**config.mk**
```make
export PLATFORM = ihp-sg13g2
export DESIGN_NAME = dmem_arbiter
export DESIGN_NICKNAME = d
export VERILOG_FILES = /design/src/rtl/dmem_arbiter.sv
export SDC_FILE = /design/constraint.sdc
export NUM_CORES = 1
export LEC_CHECK = 0
export BUFFER_PORTS_ARGS = -buffer_cell sg13g2_buf_4
export CORE_MARGIN = 30
export CORE_UTILIZATION = 37
export CTS_CLUSTER_SIZE = 7
export DETAILED_ROUTE_END_ITERATION = 7
export PLACE_DENSITY_LB_ADDON = 0.15
export SLEW_MARGIN = 20
export SYNTH_ARGS = -nofsm -noshare
export SYNTH_HDL_FRONTEND = slang
export SYNTH_SLANG_ARGS = --single-unit
```
**constraint.sdc**
```tcl
create_clock -name clk -period 1.4 [get_ports clk]
set_input_delay 0.07 -clock clk [delete_from_list [all_inputs] [get_ports clk]]
set_output_delay 0.07 -clock clk [all_outputs]
set_load 0.1 [all_outputs]
```
**src/rtl/dmem_arbiter.sv**
```systemverilog
// Two-port data memory arbiter with round-robin grant; sub-word stores are done
// as read-modify-write against a word-wide memory with a combinational read port.
module dmem_arbiter #(
    parameter int ADDR_WIDTH = 32,
    parameter int DATA_WIDTH = 32,
    parameter int MEM_WORDS  = 64
) (
    input  logic                  clk,
    input  logic                  reset,
    input  logic                  req0_valid,
    output logic                  req0_ready,
    input  logic                  req0_we,
    input  logic [ADDR_WIDTH-1:0] req0_addr,
    input  logic [2:0]            req0_funct3,
    input  logic [DATA_WIDTH-1:0] req0_wdata,
    output logic                  rsp0_valid,
    output logic [DATA_WIDTH-1:0] rsp0_rdata,
    output logic                  rsp0_err,
    input  logic                  req1_valid,
    output logic                  req1_ready,
    input  logic                  req1_we,
    input  logic [ADDR_WIDTH-1:0] req1_addr,
    input  logic [2:0]            req1_funct3,
    input  logic [DATA_WIDTH-1:0] req1_wdata,
    output logic                  rsp1_valid,
    output logic [DATA_WIDTH-1:0] rsp1_rdata,
    output logic                  rsp1_err,
    output logic [ADDR_WIDTH-1:0] mem_addr,
    output logic                  mem_wr_en,
    output logic [DATA_WIDTH-1:0] mem_wr_data,
    input  logic [DATA_WIDTH-1:0] mem_rd_data
);

    typedef enum logic [1:0] {IDLE, ACCESS, MERGE, RESP} state_t;

    localparam logic [ADDR_WIDTH-1:0] WORD_LIMIT = ADDR_WIDTH'(MEM_WORDS);

    state_t                state;
    logic                  prio;
    logic                  port_q;
    logic                  we_q;
    logic [1:0]            addr_lo_q;
    logic [2:0]            funct3_q;
    logic [15:0]           wdata_q;
    logic [DATA_WIDTH-1:0] rdata_q;
    logic                  err_q;
    logic [DATA_WIDTH-1:0] wr_data_q;
    logic [ADDR_WIDTH-1:0] mem_addr_q;

    logic                  grant_any;
    logic                  grant_port;
    logic                  sel_we;
    logic [ADDR_WIDTH-1:0] sel_addr;
    logic [2:0]            sel_funct3;
    logic [DATA_WIDTH-1:0] sel_wdata;
    logic                  sel_err;
    logic [7:0]            byte_sel;
    logic [15:0]           half_sel;
    logic [DATA_WIDTH-1:0] load_val;
    logic [DATA_WIDTH-1:0] merge_val;

    // Unsupported size, misalignment or an address past the end of memory.
    function automatic logic req_error(input logic [ADDR_WIDTH-1:0] a, input logic [2:0] f3);
        logic bad;
        case (f3)
            3'b000, 3'b100: bad = 1'b0;
            3'b001, 3'b101: bad = a[0];
            3'b010:         bad = (a[1:0] != 2'b00);
            default:        bad = 1'b1;
        endcase
        if ({2'b00, a[ADDR_WIDTH-1:2]} >= WORD_LIMIT) begin
            bad = 1'b1;
        end
        return bad;
    endfunction

    // With both ports valid the priority bit picks; a lone valid port always wins.
    always_comb begin
        grant_any  = req0_valid | req1_valid;
        grant_port = (req0_valid && req1_valid) ? prio : req1_valid;
        sel_we     = grant_port ? req1_we     : req0_we;
        sel_addr   = grant_port ? req1_addr   : req0_addr;
        sel_funct3 = grant_port ? req1_funct3 : req0_funct3;
        sel_wdata  = grant_port ? req1_wdata  : req0_wdata;
        sel_err    = req_error(sel_addr, sel_funct3);
    end

    always_comb begin
        byte_sel = mem_rd_data[{addr_lo_q, 3'b000} +: 8];
        half_sel = mem_rd_data[{addr_lo_q[1], 4'b0000} +: 16];
        case (funct3_q)
            3'b000:  load_val = {{(DATA_WIDTH-8){byte_sel[7]}}, byte_sel};
            3'b100:  load_val = {{(DATA_WIDTH-8){1'b0}}, byte_sel};
            3'b001:  load_val = {{(DATA_WIDTH-16){half_sel[15]}}, half_sel};
            3'b101:  load_val = {{(DATA_WIDTH-16){1'b0}}, half_sel};
            default: load_val = mem_rd_data;
        endcase
        merge_val = mem_rd_data;
        if (!funct3_q[0]) begin
            merge_val[{addr_lo_q, 3'b000} +: 8] = wdata_q[7:0];
        end else begin
            merge_val[{addr_lo_q[1], 4'b0000} +: 16] = wdata_q;
        end
    end

    always_ff @(posedge clk) begin
        if (reset) begin
            state      <= IDLE;
            prio       <= 1'b0;
            port_q     <= 1'b0;
            we_q       <= 1'b0;
            addr_lo_q  <= 2'b00;
            funct3_q   <= 3'b000;
            wdata_q    <= '0;
            rdata_q    <= '0;
            err_q      <= 1'b0;
            wr_data_q  <= '0;
            mem_addr_q <= '0;
        end else begin
            case (state)
                IDLE: begin
                    if (grant_any) begin
                        prio      <= ~grant_port;
                        port_q    <= grant_port;
                        we_q      <= sel_we;
                        addr_lo_q <= sel_addr[1:0];
                        funct3_q  <= sel_funct3;
                        wdata_q   <= sel_wdata[15:0];
                        rdata_q   <= '0;
                        if (sel_err) begin
                            err_q <= 1'b1;
                            state <= RESP;
                        end else begin
                            err_q      <= 1'b0;
                            wr_data_q  <= sel_wdata;
                            mem_addr_q <= {sel_addr[ADDR_WIDTH-1:2], 2'b00};
                            state      <= ACCESS;
                        end
                    end
                end
                ACCESS: begin
                    if (!we_q) begin
                        rdata_q <= load_val;
                        state   <= RESP;
                    end else if (funct3_q == 3'b010) begin
                        state <= RESP;
                    end else begin
                        wr_data_q <= merge_val;
                        state     <= MERGE;
                    end
                end
                MERGE:   state <= RESP;
                RESP:    state <= IDLE;
                default: state <= IDLE;
            endcase
        end
    end

    // Reset gates the strobes immediately so an abandoned merge never writes.
    assign req0_ready  = !reset && (state == IDLE) && grant_any && !grant_port;
    assign req1_ready  = !reset && (state == IDLE) && grant_any && grant_port;
    assign rsp0_valid  = !reset && (state == RESP) && !port_q;
    assign rsp1_valid  = !reset && (state == RESP) && port_q;
    assign rsp0_rdata  = rdata_q;
    assign rsp1_rdata  = rdata_q;
    assign rsp0_err    = err_q;
    assign rsp1_err    = err_q;
    assign mem_addr    = mem_addr_q;
    assign mem_wr_data = wr_data_q;
    assign mem_wr_en   = !reset && ((state == MERGE) ||
                         ((state == ACCESS) && we_q && (funct3_q == 3'b010)));

endmodule

```
**ihp-sg13g2_excerpts/config.mk**
```make
# Excerpt of ihp-sg13g2/config.mk
# The design's config.mk overrides what is set with ?=.
export DONT_USE_CELLS += \
sg13g2_lgcp_1 \
sg13g2_sighold \
sg13g2_slgcp_1 \
sg13g2_dfrbp_2
export IO_PLACER_V ?= Metal2
export IO_PLACER_H ?= Metal3
export MIN_ROUTING_LAYER    ?= Metal2
export MAX_ROUTING_LAYER    ?= Metal5
```
**ihp-sg13g2_excerpts/tech.lef**
```lef
# Excerpt of ihp-sg13g2/lef/sg13g2_tech.lef
LAYER Metal1
  TYPE ROUTING ;
  DIRECTION HORIZONTAL ;
  PITCH 0.42 ;
  WIDTH 0.16 ;
END Metal1
LAYER Metal2
  TYPE ROUTING ;
  DIRECTION VERTICAL ;
  PITCH 0.48 ;
  WIDTH 0.20 ;
END Metal2
LAYER Metal3
  TYPE ROUTING ;
  DIRECTION HORIZONTAL ;
  PITCH 0.42 ;
  WIDTH 0.20 ;
END Metal3
LAYER Metal4
  TYPE ROUTING ;
  DIRECTION VERTICAL ;
  PITCH 0.48 ;
  WIDTH 0.20 ;
END Metal4
LAYER Metal5
  TYPE ROUTING ;
  DIRECTION HORIZONTAL ;
  PITCH 0.42 ;
  WIDTH 0.20 ;
END Metal5
# Excerpt of ihp-sg13g2/lef/sg13g2_stdcell.lef
SITE CoreSite
  CLASS CORE ;
  SIZE 0.48 BY 3.78 ;
END CoreSite
```
**ihp-sg13g2_excerpts/setRC.tcl**
```tcl
# Excerpt of ihp-sg13g2/setRC.tcl
# kohm/um and pF/um, for estimates until the routed wires are extracted.
set_layer_rc -layer Metal2 -resistance 2.53519E-03 -capacitance 1.69121E-04
set_layer_rc -layer Metal3 -resistance 1.54329E-03 -capacitance 1.82832E-04
set_layer_rc -layer Metal4 -resistance 6.31424E-04 -capacitance 1.66454E-04
set_layer_rc -layer Metal5 -resistance 6.84051E-04 -capacitance 8.57431E-05
set_wire_rc -signal -resistance 2.07259E-03 -capacitance 1.73072E-04
set_wire_rc -clock -resistance 2.48603E-03 -capacitance 1.44812E-04
```
**ihp-sg13g2_excerpts/cells.lib**
```liberty
/* Excerpt of the cell library that the flow read, with its values unchanged. Cells: for some kinds
   of gate, the type with the most total area after synthesis of the first run. Some cells of the
   worst setup path after layout of the first run are included. Some of that path's arcs have their
   delay table, with only the index points near the path's slews and loads. Where several tables fit
   an arc's edges, the slowest sets its delay; tables that set no delay on this path are left out.
   Further tables are examples, with their first few index points only. Everything else is left out.
   */
/* ihp-sg13g2/lib/sg13g2_stdcell_typ_1p20V_25C.lib */
library (sg13g2_stdcell_typ_1p20V_25C) {
  delay_model : table_lookup;
  capacitive_load_unit (1,pf);
  leakage_power_unit : "1pW";
  time_unit : "1ns";
  voltage_unit : "1V";
  input_threshold_pct_fall : 50;
  input_threshold_pct_rise : 50;
  nom_temperature : 25;
  nom_voltage : 1.2;
  output_threshold_pct_fall : 50;
  output_threshold_pct_rise : 50;
  slew_lower_threshold_pct_fall : 20;
  slew_lower_threshold_pct_rise : 20;
  slew_upper_threshold_pct_fall : 80;
  slew_upper_threshold_pct_rise : 80;
  operating_conditions (sg13g2_stdcell_typ_1p20V_25C) {
    process : 1;
    temperature : 25;
    voltage : 1.2;
  }
  power_lut_template (POWER_7x7ds1) {
    variable_1 : input_transition_time;
    variable_2 : total_output_net_capacitance;
  }
  lu_table_template (TIMING_DELAY_7x7ds1) {
    variable_1 : input_net_transition;
    variable_2 : total_output_net_capacitance;
  }
  power_lut_template (passive_POWER_7x1ds1) {
    variable_1 : input_transition_time;
  }
  cell (sg13g2_a22oi_1) {
    area : 10.8486;
    pin (Y) {
      direction : "output";
      function : "!((A1*A2)+(B1*B2))";
      max_capacitance : 0.3;
      timing () {
        related_pin : "A2";
        timing_sense : negative_unate;
        timing_type : combinational;
        when : "(A1 * B1)";
        cell_rise (TIMING_DELAY_7x7ds1) {
          index_1 ("0.0966, 0.174");
          index_2 ("0.001, 0.0234, 0.039");
          values ( \
            "0.0914372, 0.225951, 0.315976", \
            "0.110246, 0.254308, 0.345001" \
          );
        }
      }
      timing () {
        related_pin : "B1";
        timing_sense : negative_unate;
        timing_type : combinational;
        when : "(A1 * !A2)";
        cell_fall (TIMING_DELAY_7x7ds1) {
          index_1 ("0.0186, 0.0966, 0.174");
          index_2 ("0.001, 0.0234, 0.039");
          values ( \
            "0.0392895, 0.132523, 0.196442", \
            "0.0650739, 0.169775, 0.234439", \
            "0.0807496, 0.201356, 0.269038" \
          );
        }
      }
    }
    pin (A1) {
      direction : "input";
      capacitance : 0.00310361;
    }
    pin (A2) {
      direction : "input";
      capacitance : 0.00309569;
    }
    pin (B1) {
      direction : "input";
      capacitance : 0.00303787;
    }
    pin (B2) {
      direction : "input";
      capacitance : 0.00301539;
    }
  }
  cell (sg13g2_buf_2) {
    area : 9.072;
    pin (X) {
      direction : "output";
      function : "A";
      max_capacitance : 0.6;
      timing () {
        related_pin : "A";
        timing_sense : positive_unate;
        timing_type : combinational;
        cell_fall (TIMING_DELAY_7x7ds1) {
          index_1 ("0.0186, 0.0966, 0.174");
          index_2 ("0.001, 0.0468");
          values ( \
            "0.0610477, 0.122568", \
            "0.0973287, 0.160149", \
            "0.121182, 0.185907" \
          );
        }
      }
    }
    pin (A) {
      direction : "input";
      capacitance : 0.00261926;
    }
  }
  cell (sg13g2_dfrbpq_1) {
    area : 48.9888;
    cell_leakage_power : 510.516;
    pin (Q) {
      direction : "output";
      function : "IQ";
      max_capacitance : 0.3;
      timing () {
        related_pin : "CLK";
        timing_sense : non_unate;
        timing_type : rising_edge;
        cell_fall (TIMING_DELAY_7x7ds1) {
          index_1 ("0.0186, 0.0966, 0.174");
          index_2 ("0.001, 0.0234");
          values ( \
            "0.154285, 0.209118", \
            "0.191894, 0.246853", \
            "0.217177, 0.272107" \
          );
        }
      }
    }
    pin (CLK) {
      direction : "input";
      capacitance : 0.00276968;
      internal_power () {
        rise_power (passive_POWER_7x1ds1) {
          index_1 ("0.0186, 0.0966, 0.174");
          values ( \
            "0.0110468, 0.0106605, 0.0106869" \
          );
        }
      }
    }
    pin (D) {
      direction : "input";
      capacitance : 0.00141962;
    }
    pin (RESET_B) {
      direction : "input";
      capacitance : 0.00508666;
    }
    ff (IQ,IQN) {
      clear : "RESET_B'";
      clocked_on : "CLK";
      next_state : "D";
    }
  }
  cell (sg13g2_mux2_1) {
    area : 18.144;
    cell_leakage_power : 246.339;
    pin (X) {
      direction : "output";
      function : "(!S*A0)+(S*A1)";
      max_capacitance : 0.3;
      timing () {
        related_pin : "S";
        timing_sense : negative_unate;
        timing_type : combinational;
        when : "(A0 * !A1)";
        cell_rise (TIMING_DELAY_7x7ds1) {
          index_1 ("0.0186, 0.0966");
          index_2 ("0.001, 0.0234");
          values ( \
            "0.115562, 0.184804", \
            "0.148863, 0.218209" \
          );
        }
      }
      internal_power () {
        related_pin : "S";
        rise_power (POWER_7x7ds1) {
          index_1 ("0.0186, 0.0966, 0.174");
          index_2 ("0.001, 0.0234");
          values ( \
            "0.00907677, 0.00945737", \
            "0.00898543, 0.00934673", \
            "0.00895423, 0.00924473" \
          );
        }
      }
    }
    pin (A0) {
      direction : "input";
      capacitance : 0.00278055;
    }
    pin (A1) {
      direction : "input";
      capacitance : 0.00288461;
    }
    pin (S) {
      direction : "input";
      capacitance : 0.00505031;
    }
  }
  cell (sg13g2_nand2_2) {
    area : 10.8864;
    pin (Y) {
      direction : "output";
      function : "!(A*B)";
      max_capacitance : 0.6;
      timing () {
        related_pin : "A";
        timing_sense : negative_unate;
        timing_type : combinational;
        cell_rise (TIMING_DELAY_7x7ds1) {
          index_1 ("0.0186, 0.0966");
          index_2 ("0.001, 0.0468");
          values ( \
            "0.0204448, 0.0866931", \
            "0.0389719, 0.129352" \
          );
        }
      }
    }
    pin (A) {
      direction : "input";
      capacitance : 0.00559162;
    }
    pin (B) {
      direction : "input";
      capacitance : 0.00571313;
    }
  }
  cell (sg13g2_nand2b_1) {
    area : 9.072;
    pin (Y) {
      direction : "output";
      function : "!(!A_N*B)";
      max_capacitance : 0.3;
      timing () {
        related_pin : "A_N";
        timing_sense : positive_unate;
        timing_type : combinational;
        cell_fall (TIMING_DELAY_7x7ds1) {
          index_1 ("0.0186, 0.0966");
          index_2 ("0.001, 0.0234, 0.039");
          values ( \
            "0.0626503, 0.158686, 0.222765", \
            "0.0948581, 0.191487, 0.25572" \
          );
        }
      }
    }
    pin (A_N) {
      direction : "input";
      capacitance : 0.00224218;
    }
    pin (B) {
      direction : "input";
      capacitance : 0.00302537;
    }
  }
  cell (sg13g2_nor3_1) {
    area : 9.072;
    cell_leakage_power : 95.0841;
    pin (Y) {
      direction : "output";
      function : "!(A+B+C)";
      max_capacitance : 0.3;
    }
    pin (A) {
      direction : "input";
      capacitance : 0.00301098;
    }
    pin (B) {
      direction : "input";
      capacitance : 0.00302226;
    }
    pin (C) {
      direction : "input";
      capacitance : 0.00289876;
    }
  }
}
```
Cells and area after synthesis of the first run, for the excerpt's cell types
{"cell_type": "dfrbpq_1", "count": 121, "area_um2": 5927.6}
{"cell_type": "mux2_1", "count": 68, "area_um2": 1233.8}
{"cell_type": "nor3_1", "count": 108, "area_um2": 979.8}
{"cell_type": "a22oi_1", "count": 33, "area_um2": 358.0}
{"cell_type": "nand2b_1", "count": 28, "area_um2": 254.0}
{"cell_type": "buf_2", "count": 22, "area_um2": 199.6}
{"cell_type": "other types (27)", "count": 535, "area_um2": 4958.8}
{"cell_type": "total", "count": 915, "area_um2": 13911.6}

Slew, load and delay along the final worst setup path of the first run
Loads are pin plus wire capacitance. Wire resistance can move a delay away from a plain table lookup.
{"block": "layout_path_start", "path_kind": "register to register", "launch_clk_at_ns": 0.3662}
{"cell_type": "dfrbpq_1", "pins": "CLK -> Q", "edge_in_out": "rise -> fall", "wire_delay_in_ns": 0.0000, "in_slew_ns": 0.0226, "fanout": 3, "load_pF": 0.0087, "cell_delay_ns": 0.1751, "out_arrival_ns": 0.5413}
{"cell_type": "nand2b_1", "pins": "A_N -> Y", "edge_in_out": "fall -> fall", "wire_delay_in_ns": 0.0000, "in_slew_ns": 0.0356, "fanout": 2, "load_pF": 0.0100, "cell_delay_ns": 0.1083, "out_arrival_ns": 0.6497}
{"cell_type": "nand2_2", "pins": "A -> Y", "edge_in_out": "fall -> rise", "wire_delay_in_ns": 0.0000, "in_slew_ns": 0.0699, "fanout": 2, "load_pF": 0.0154, "cell_delay_ns": 0.0583, "out_arrival_ns": 0.7080}
{"cell_type": "buf_2", "pins": "A -> X", "edge_in_out": "rise -> rise", "wire_delay_in_ns": 0.0001, "in_slew_ns": 0.0484, "fanout": 2, "load_pF": 0.0126, "cell_delay_ns": 0.0881, "out_arrival_ns": 0.7962}
{"cell_type": "nand4_1", "pins": "A -> Y", "edge_in_out": "rise -> fall", "wire_delay_in_ns": 0.0002, "in_slew_ns": 0.0371, "fanout": 2, "load_pF": 0.0090, "cell_delay_ns": 0.1278, "out_arrival_ns": 0.9242}
{"cell_type": "a22oi_1", "pins": "A2 -> Y", "edge_in_out": "fall -> rise", "wire_delay_in_ns": 0.0001, "in_slew_ns": 0.1344, "fanout": 2, "load_pF": 0.0089, "cell_delay_ns": 0.1496, "out_arrival_ns": 1.0739}
{"cell_type": "a22oi_1", "pins": "B1 -> Y", "edge_in_out": "rise -> fall", "wire_delay_in_ns": 0.0001, "in_slew_ns": 0.1147, "fanout": 1, "load_pF": 0.0116, "cell_delay_ns": 0.1199, "out_arrival_ns": 1.1939}
{"cell_type": "buf_8", "pins": "A -> X", "edge_in_out": "fall -> fall", "wire_delay_in_ns": 0.0001, "in_slew_ns": 0.0992, "fanout": 8, "load_pF": 0.0926, "cell_delay_ns": 0.1303, "out_arrival_ns": 1.3244}
{"cell_type": "buf_2", "pins": "A -> X", "edge_in_out": "fall -> fall", "wire_delay_in_ns": 0.0013, "in_slew_ns": 0.0524, "fanout": 3, "load_pF": 0.0210, "cell_delay_ns": 0.1037, "out_arrival_ns": 1.4293}
{"cell_type": "mux2_1", "pins": "S -> X", "edge_in_out": "fall -> rise", "wire_delay_in_ns": 0.0002, "in_slew_ns": 0.0445, "fanout": 1, "load_pF": 0.0029, "cell_delay_ns": 0.1325, "out_arrival_ns": 1.5620}
{"block": "layout_capture", "arrival_ns": 1.5621, "required_time_ns": 1.6521, "slack_ns": 0.0900}

==> out/metrics.yaml, run 1 <==
grt_pass1_wl_um: 65000
grt_usage_pct: 9.16
swShare_pct: 24.2
cp_max_fo: 8
p_sw_mw: 2.97
antenna_found_initial: 0
numCtsBuffers: 49
fin_crit_sh_pct: 93.6
ant_nets: 0
powerDensity_mw_per_mm2: 566
diodes: 0
seqPwrFrac_pct: 41.0
ys_types: 33
holdWs_ns: 0.0142
vias: 7958
wire_per_inst_um: 31.1
critPathRequiredTime_ns: 1.65
period_needed_ns: 1.31
cp_top_family: "buffers and inverters"
cts_tree: "done"
critical_path_buf_inv_count: 3
finalSetupViolCount: 0
port_buffers: 304
synthesis.area_sq_mm: 0.0139
synth.yosys.seq_area_share_pct: 42.6
synth.most_common_cell: "dfrbpq_1"
slew_headroom_pct: 88.2
yosys.area.top_type: "dfrbpq_1"
ys_ff_latch: 121
skew_ns: 0.00631
finalWorstSetupSlack_ns: 0.0900
ir_drop_mv: 13.5
io-pin-count: 307
hold_path.class: "input port to register"
fillers: 2033
start_util_pct: 37.3
cts_sinks: 121
worst_slew_pin_slew_ns: 0.296
clk_latency_ns: 0.37
synth_common_cells: "121 x dfrbpq_1, 108 x nor3_1, 84 x buf_1"
dr.pass1.iters: 4
core_area_sq_mm: 0.0373
grt_max_degree: 17
drv_fanout: 1
synth.avg_cell_area_sq_um: 15.2
ys.flop_type: "dfrbpq_1"
internal_power_mw: 9.32
die-area_sq_mm: 0.0645
yosysWarnings: 1
cp_cell_sequence: "nand2b_1 -> nand2_2 -> buf_2 -> nand4_1 -> a22oi_1 -> a22oi_1 -> buf_8 -> buf_2 -> mux2_1"
routed_wl_um: 45500
crit_arrival_ns: 1.56
die_y_um: 254
gp_congestion: 0.612
syn-instance-count: 915
synth_top_area_share_pct: 42.6
path_class: "register to register"
routed_via_density: 5.44
clock_path_buffers: 3
p_comb_share_pct: 20.2
synth.area.top_cells: "dfrbpq_1 43%, mux2_1 8.9%, nor3_1 7.0%"
taps: 0
p_clk_share_pct: 38.7
hpwl_um: 37900
syn_to_final_growth_pct: 56.2
drive_gt1_share_pct: 29.0
status: "finished, violations left"
path_clk_slew_ns: 0.02
drv_slew: 0
grt_pass1_vias: 8310
drv_cap: 0
fmax_mhz: 763
clockRootBuffer: "buf_8"
violations: "max-fanout violations"
endpoint_kind: "register"
cpMaxStageDelayCell: "dfrbpq_1"
rsz0062_at_grt: "true"
final_nets: 1630
htreeDepth: 5
hold_viol: 0
drcViolationCount: 0
die_w_um: 254
drt-initial-drc-count: 421
leakagePower_nw: 1160
cp-start-kind: "register"
dp_worst_setup_slack_ns: -0.00489
num_rows: 51
gr-total-overflow: 0
cp_slowest_stage_delay_ns: 0.18
==> cells by family (layout without fill, tap and decap cells) <==
family | Yosys count | count (layout) | synth area share, %
buffers and inverters | 139 | 566 | 8.96
flip-flops | 121 | 121 | 42.6
AO/OA/AOI/OAI | 134 | 134 | 10.3
AND/OR/NAND/NOR | 450 | 450 | 28.9
multiplexers | 69 | 69 | 9.14
other | 2 | 123 | 0.104
==> placed cells by master, fill, tap and decap left out <==
cell | Yosys | final
nor3_1 | 108 | 104
nand2_1 | 66 | 65
and2_1 | 58 | 57
nand4_1 | 3 | 3
inv_1 | 19 | 26
dfrbpq_2 | 0 | 2
and2_2 | 0 | 1
inv_2 | 1 | 1
a21o_1 | 16 | 16
tielo | 1 | 2
a221oi_1 | 18 | 18
a21oi_1 | 31 | 30
and3_1 | 9 | 9
nor2b_1 | 44 | 44
dlygate4sd3_1 | 0 | 39
o21ai_1 | 35 | 35
buf_4 | 5 | 305
a21oi_2 | 1 | 2
buf_2 | 22 | 26
buf_1 | 84 | 101
nor2_2 | 4 | 4
nor3_2 | 0 | 4
tiehi | 1 | 121
nand2_2 | 0 | 1
nor4_2 | 10 | 11
mux2_1 | 68 | 68
nor4_1 | 5 | 4
mux4_1 | 1 | 1
and4_1 | 2 | 2
dfrbpq_1 | 121 | 119
buf_8 | 5 | 52
nand3_1 | 32 | 32
buf_16 | 3 | 16
a22oi_1 | 33 | 33
nor2_1 | 79 | 79
nand3b_1 | 1 | 1
or2_1 | 1 | 1
nand2b_1 | 28 | 28
==> power groups by stage <==
stage	registers (mW)	logic, mW	clock network (mW)
after detailed placement	5.08	2.37	0
final	5.05	2.49	4.76
after global routing	5.07	2.66	5.01
after floorplan	5.34	1.24	0
after global placement	5.08	2.35	0
after CTS	5.05	2.46	4.82
==> layout make-up <==
| cell class | count | area, sq um | area share (%) |
|---|---|---|---|
| multi-input cells | 653 | 6770 | 31.2 |
| repair buffers | 490 | 6480 | 29.8 |
| flip-flops and latches | 121 | 5930 | 27.3 |
| clock buffers | 49 | 1500 | 6.92 |
| tie cells | 123 | 893 | 4.11 |
| inverters | 20 | 111 | 0.509 |
| clock inverters | 7 | 38.1 | 0.175 |
==> through the flow <==
| step | cell area (sq um) | utilization (%) | power [mW] | TNS, ns | instances |
|---|---|---|---|---|---|
| 2_1_floorplan | 14800 | - | 6.58 | -0.150 | 1036 |
| 3_5_place_dp | 19300 | 51.8 | 7.45 | -0.0229 | 1357 |
| 3_3_place_gp | 19300 | 51.8 | 7.43 | 0 | 1357 |
| 6_report | 21700 | 58.3 | 12.3 | 0 | 1463 |
| 4_1_cts | 21600 | 57.9 | 12.3 | 0 | 1455 |
| 5_1_grt | 21700 | 58.3 | 12.7 | -0.440 | 1463 |
==> path summary, 6_finish.rpt <==
path                             endpoint  slack, ns  cells past startpoint                       from
max          mem_wr_data[15]$_SDFFE_PP0P_       0.09                      9          prio$_SDFFE_PP0P_
min reg2reg     mem_addr[24]$_SDFFE_PP0P_       0.27                      1  mem_addr[24]$_SDFFE_PP0P_
min               wdata_q[3]$_SDFFE_PP0P_       0.01                      4              req0_wdata[3]
max reg2reg  mem_wr_data[15]$_SDFFE_PP0P_       0.09                      9          prio$_SDFFE_PP0P_
==> registers in the layout (all words and copies together) (netlist names) <==
name and count:
funct3_q 3, mem_wr_data 32, addr_lo_q 2, wdata_q 16, we_q 1, rsp0_err 1, state 2, prio 1
port_q 1, mem_addr 30, rsp0_rdata 32
==> timing repair <==
| action | CTS | global route |
|---|---|---|
| hold endpoints to repair | 31 | 0 |
| setup endpoints to repair | 3 | 54 |
| setup buffers | 3 | 8 |
| resized for setup | 7 | 20 |
| pin swaps | 4 | 5 |
| hold buffers | 39 | 0 |
==> metal layers <==
metal / global-route usage (%) / wire length [um]
Metal4: 0.106 / 1280
Metal5: 0 / 0
Metal3: 15.4 / 21200
Metal2: 21.8 / 23000
==> tightest hold or removal path, cell delays in order <==
cell    delay [ns]
buf_4         0.06
and2_1        0.08
nor3_1        0.09
nor3_1        0.05
(Power assumes the default switching activity.)
==> run 2, diff against run 1 <==
BUFFER_PORTS_ARGS = -buffer_cell sg13g2_buf_2   (was -buffer_cell sg13g2_buf_4)
==> out/metrics.yaml, run 2 (synthesis gave the netlist of run 1 again) <==
hold_path.class: "input port to register"
num_rows: 51
cp_top_family: "buffers and inverters"
wl_metal4_um: 1430
grt_max_degree: 17
hold_viol: 0
drv_slew: 0
die-area_sq_mm: 0.0645
leakagePower_nw: 1210
dr.pass1.iters: 4
endpoint_kind: "primary output"
die_y_um: 254
clockRootBuffer: "buf_8"
htreeDepth: 5
wl_metal3_um: 20700
drt-initial-drc-count: 366
slew_headroom_pct: 89.8
io-pin-count: 307
worst_slew_pin_slew_ns: 0.256
crit_arrival_ns: 1.29
antenna_found_initial: 0
dp_cells: 1361
clk_latency_ns: 0.37
drive_gt1_share_pct: 28.2
clock_path_buffers: 3
drv_cap: 0
multi_input_area_sq_mm: 0.00676
path_clk_slew_ns: 0.02
fin_area_sq_mm: 0.0198
seqCellArea_sq_mm: 0.00593
ir_drop_mv: 13.4
final_cells: 1455
period_needed_ns: 1.36
violations: "max-fanout violations"
gp_congestion: 0.609
grt_pass1_vias: 8009
syn_to_final_growth_pct: 42.3
grt_pass1_wl_um: 63100
dp_worst_setup_slack_ns: -0.00689
cts_sinks: 121
rsz0062_at_grt: "true"
cp_slowest_stage_delay_ns: 0.22
critical_path_buf_inv_count: 3
placed_area_sq_mm: 0.0176
taps: 0
gr-total-overflow: 0
diodes: 0
final_util_pct: 53.1
status: "finished, violations left"
powerDensity_mw_per_mm2: 609
critPathRequiredTime_ns: 1.33
drcViolationCount: 0
cp_max_fo: 8
final_cell_mix: "324 x buf_2, 121 x dfrbpq_1, 121 x tiehi"
vias: 7934
holdWs_ns: 0.0210
finalWorstSetupSlack_ns: 0.0434
finalSetupViolCount: 0
die_w_um: 254
port_buffers: 304
metal2_length_um: 22800
cpMaxStageDelayCell: "dfrbpq_1"
skew_ns: 0.00612
routed_via_density: 5.45
routed_wl_um: 44900
core_area_sq_mm: 0.0373
numCtsBuffers: 49
cp_cell_sequence: "nor2_2 -> nand2b_1 -> buf_4 -> buf_2 -> nor3_2 -> buf_8"
drv_fanout: 1
hpwl_um: 37500
fillers: 2215
path_class: "register to primary output"
fin_crit_sh_pct: 96.9
grt_usage_pct: 8.93
start_util_pct: 37.3
ant_nets: 0
cp-start-kind: "register"
wire_per_inst_um: 30.9
layout_commonest_cell: "buf_2"
final_nets: 1622
cts_tree: "done"
fmax_mhz: 737
==> run 2: path summary, 6_finish.rpt <==
kind	from	endpoint	slack, ns	depth (start not counted)
min	req0_addr[1]	addr_lo_q[1]$_SDFFE_PP0P_	0.02	4
min reg2reg	mem_addr[20]$_SDFFE_PP0P_	mem_addr[20]$_SDFFE_PP0P_	0.27	1
max	state[1]$_SDFFE_PP0P_	req0_ready	0.04	6
max reg2reg	prio$_SDFFE_PP0P_	mem_wr_data[13]$_SDFFE_PP0P_	0.10	8
==> run 2: worst min-delay path: stages <==
cell,delay (ns)
buf_2,0.06
mux2_1,0.11
nor2_1,0.07
nor3_1,0.04
==> run 2: report_power, final <==
group / total (mW) / switching, mW / internal, mW
sequential: 5.04 / 0.116 / 4.92
clock: 4.76 / 1.36 / 3.40
combinational: 2.26 / 1.48 / 0.785
==> run 2: cell type report <==
class,count,area share (%)
sequential,121,29.9
multi-input combinational,653,34.1
tie,123,4.51
inverter,20,0.559
clock inverter,7,0.192
timing repair buffer,482,23.1
clock buffer,49,7.60
==> run 2: stage by stage <==
step,power (mW),TNS [ns]
floorplan,6.58,-0.150
global placement,7.23,0
detailed placement,7.24,-0.0438
CTS,12.1,0
global route,12.5,-0.0641
finish,12.1,0
==> run 2: repair_timing <==
action | CTS | global route
gates resized for setup | 7 | 8
setup buffers | 1 | 4
endpoints found under the hold margin | 25 | 0
setup endpoints to repair | 3 | 33
pin swaps | 1 | 3
hold buffers | 33 | 0
==> run 2: per-layer routing <==
layer	share of wire, %	GRT usage, %
Metal2	51	21.3
Metal3	46	14.8
Metal4	3.2	0.306
Metal5	0	0
==> run 3, diff against run 2 <==
==> constraint.sdc (replaced) <==
create_clock -name clk -period 1.4 [get_ports clk]
set_input_delay 0.21 -clock clk [delete_from_list [all_inputs] [get_ports clk]]
set_output_delay 0.21 -clock clk [all_outputs]
set_load 0.1 [all_outputs]
==> out/metrics.yaml, run 3 (synthesis gave the netlist of run 1 again) <==
status: "finished, violations left"
violations: "max-fanout violations"
rsz0062_at_grt: "true"
cts_tree: "done"
cts_sinks: 121
routed_via_density: 5.45
die-area_sq_mm: 0.0645
drv_fanout: 1
reg2reg_from: "prio$_SDFFE_PP0P_"
drcViolationCount: 0
grt_max_degree: 17
clock_path_buffers: 3
final_cell_mix: "323 x buf_2, 121 x tiehi, 118 x dfrbpq_1"
power.total_mw: 12.1
cp_top_family: "simple AND/OR/NAND/NOR gates"
grt_usage_pct: 8.89
p_comb_share_pct: 19.0
port_buffers: 304
path_clk_slew_ns: 0.02
die_w_um: 254
finalSetupViolCount: 0
fillers: 2190
fmax_mhz: 737
hpwl_um: 37600
cp_cell_sequence: "nand2b_1 -> and2_2 -> buf_8 -> nand4_1 -> a221oi_1 -> buf_4 -> nor2_2 -> buf_8 -> and2_1"
wire_per_inst_um: 31.0
clk_latency_ns: 0.38
p_sw_mw: 2.95
internal_power_mw: 9.13
antenna_found_initial: 0
drv_cap: 0
num_rows: 51
hold_path.class: "input port to register"
min_to: "rsp0_rdata[16]$_SDFFE_PP0P_"
drt-initial-drc-count: 504
dp_cells: 1367
grt_pass1_vias: 8051
skew_ns: 0.0143
grt_pass1_wl_um: 63100
powerDensity_mw_per_mm2: 609
tns_ns: 0
taps: 0
cp_max_fo: 8
hold_viol: 0
fin_crit_sh_pct: 96.9
cp_slowest_stage_delay_ns: 0.20
period_needed_ns: 1.36
core_area_sq_mm: 0.0373
routed_wl_um: 44600
io-pin-count: 307
crit_arrival_ns: 1.62
layout_commonest_cell: "buf_2"
critPathRequiredTime_ns: 1.66
diodes: 0
syn_to_final_growth_pct: 42.4
swShare_pct: 24.4
slew_headroom_pct: 89.3
start_util_pct: 37.3
wl_metal3_um: 20900
numCtsBuffers: 49
final_util_pct: 53.1
final_nets: 1606
placed_area_sq_mm: 0.0180
gr-total-overflow: 0
ant_nets: 0
p_clk_share_pct: 39.3
gp_congestion: 0.614
cp-start-kind: "register"
final_cells: 1439
holdWs_ns: 0.0471
seqPwrFrac_pct: 41.7
drive_gt1_share_pct: 30.4
clockRootBuffer: "buf_8"
cp_common_cell: "buf_8"
wl_metal4_um: 1200
htreeDepth: 5
dp_worst_setup_slack_ns: -0.140
top_layer: "Metal5"
fin_area_sq_mm: 0.0198
worst_slew_pin_slew_ns: 0.268
vias: 7844
path_class: "register to register"
dr.pass1.iters: 5
drv_slew: 0
cpMaxStageDelayCell: "a221oi_1"
ir_drop_mv: 13.3
worstHoldStart: "mem_rd_data[16]"
hold_depth: 3
r2r_end: "mem_addr[13]$_SDFFE_PP0P_"
reg2regPathDepth: 9
endpoint_kind: "register"
finalWorstSetupSlack_ns: 0.0435
leakagePower_nw: 1220
r2r_slack_ns: 0.04
critical_path_buf_inv_count: 3
metal2_length_um: 22400
die_y_um: 254
run 3: changes by cell type in the layout (fill, tap and decap cells not counted), sizes merged:
| cell | previous run | this run |
|---|---|---|
| buf | 498 | 515 |
| dlygate4sd3 | 33 | 0 |
run 3: layout make-up:
| cell class | instances | area [sq um] | share of cell area (%) |
|---|---|---|---|
| clock buffers | 49 | 1500 | 7.59 |
| clock inverters | 7 | 38.1 | 0.192 |
| inverters | 20 | 111 | 0.559 |
| multi-input cells | 653 | 6780 | 34.2 |
| flip-flops and latches | 121 | 5930 | 29.9 |
| tie cells | 123 | 893 | 4.50 |
| repair buffers | 466 | 4560 | 23.0 |
run 3: per-layer routing:
layer   vias to the layer above  global-route usage, %
Metal3                      159                   14.9
Metal5                        -                      0
Metal2                     3534                   21.2
Metal4                        2                  0.113
Metal1                     4149                      -
run 3: worst max-delay path by stage:
stage	from	to	slack (ns)	depth (start not counted)
finish	prio$_SDFFE_PP0P_	mem_addr[13]$_SDFFE_PP0P_	0.04	9
global route	state[0]$_SDFFE_PP0P_	mem_wr_en	-0.05	4
CTS	state[0]$_SDFFE_PP0P_	mem_wr_en	-0.03	5
detailed placement	req0_addr[22]	mem_wr_data[30]$_SDFFE_PP0P_	-0.14	9
global placement	req0_addr[22]	mem_wr_data[1]$_SDFFE_PP0P_	-0.09	9
floorplan	prio$_SDFFE_PP0P_	port_q$_SDFFE_PP0P_	-0.14	6
run 3: power by group through the flow:
stage / sequential, mW / combinational [mW] / clock, mW
floorplan: 5.34 / 1.25 / 0
global placement: 5.07 / 2.23 / 0
detailed placement: 5.07 / 2.24 / 0
CTS: 5.04 / 2.27 / 4.80
global route: 5.05 / 2.47 / 5.01
finish: 5.03 / 2.30 / 4.74
run 3: repair_timing:
action                     CTS  global route
setup buffers               10             9
pin swaps                    6            15
hold endpoints to repair     0             0
setup endpoints to repair    3            70
resized for setup           16            19
hold buffers                 0             0
run 3: tightest hold or removal path, stage by stage:
cell	delay (ns)
buf_2	0.07
nand2_1	0.04
a221oi_1	0.06
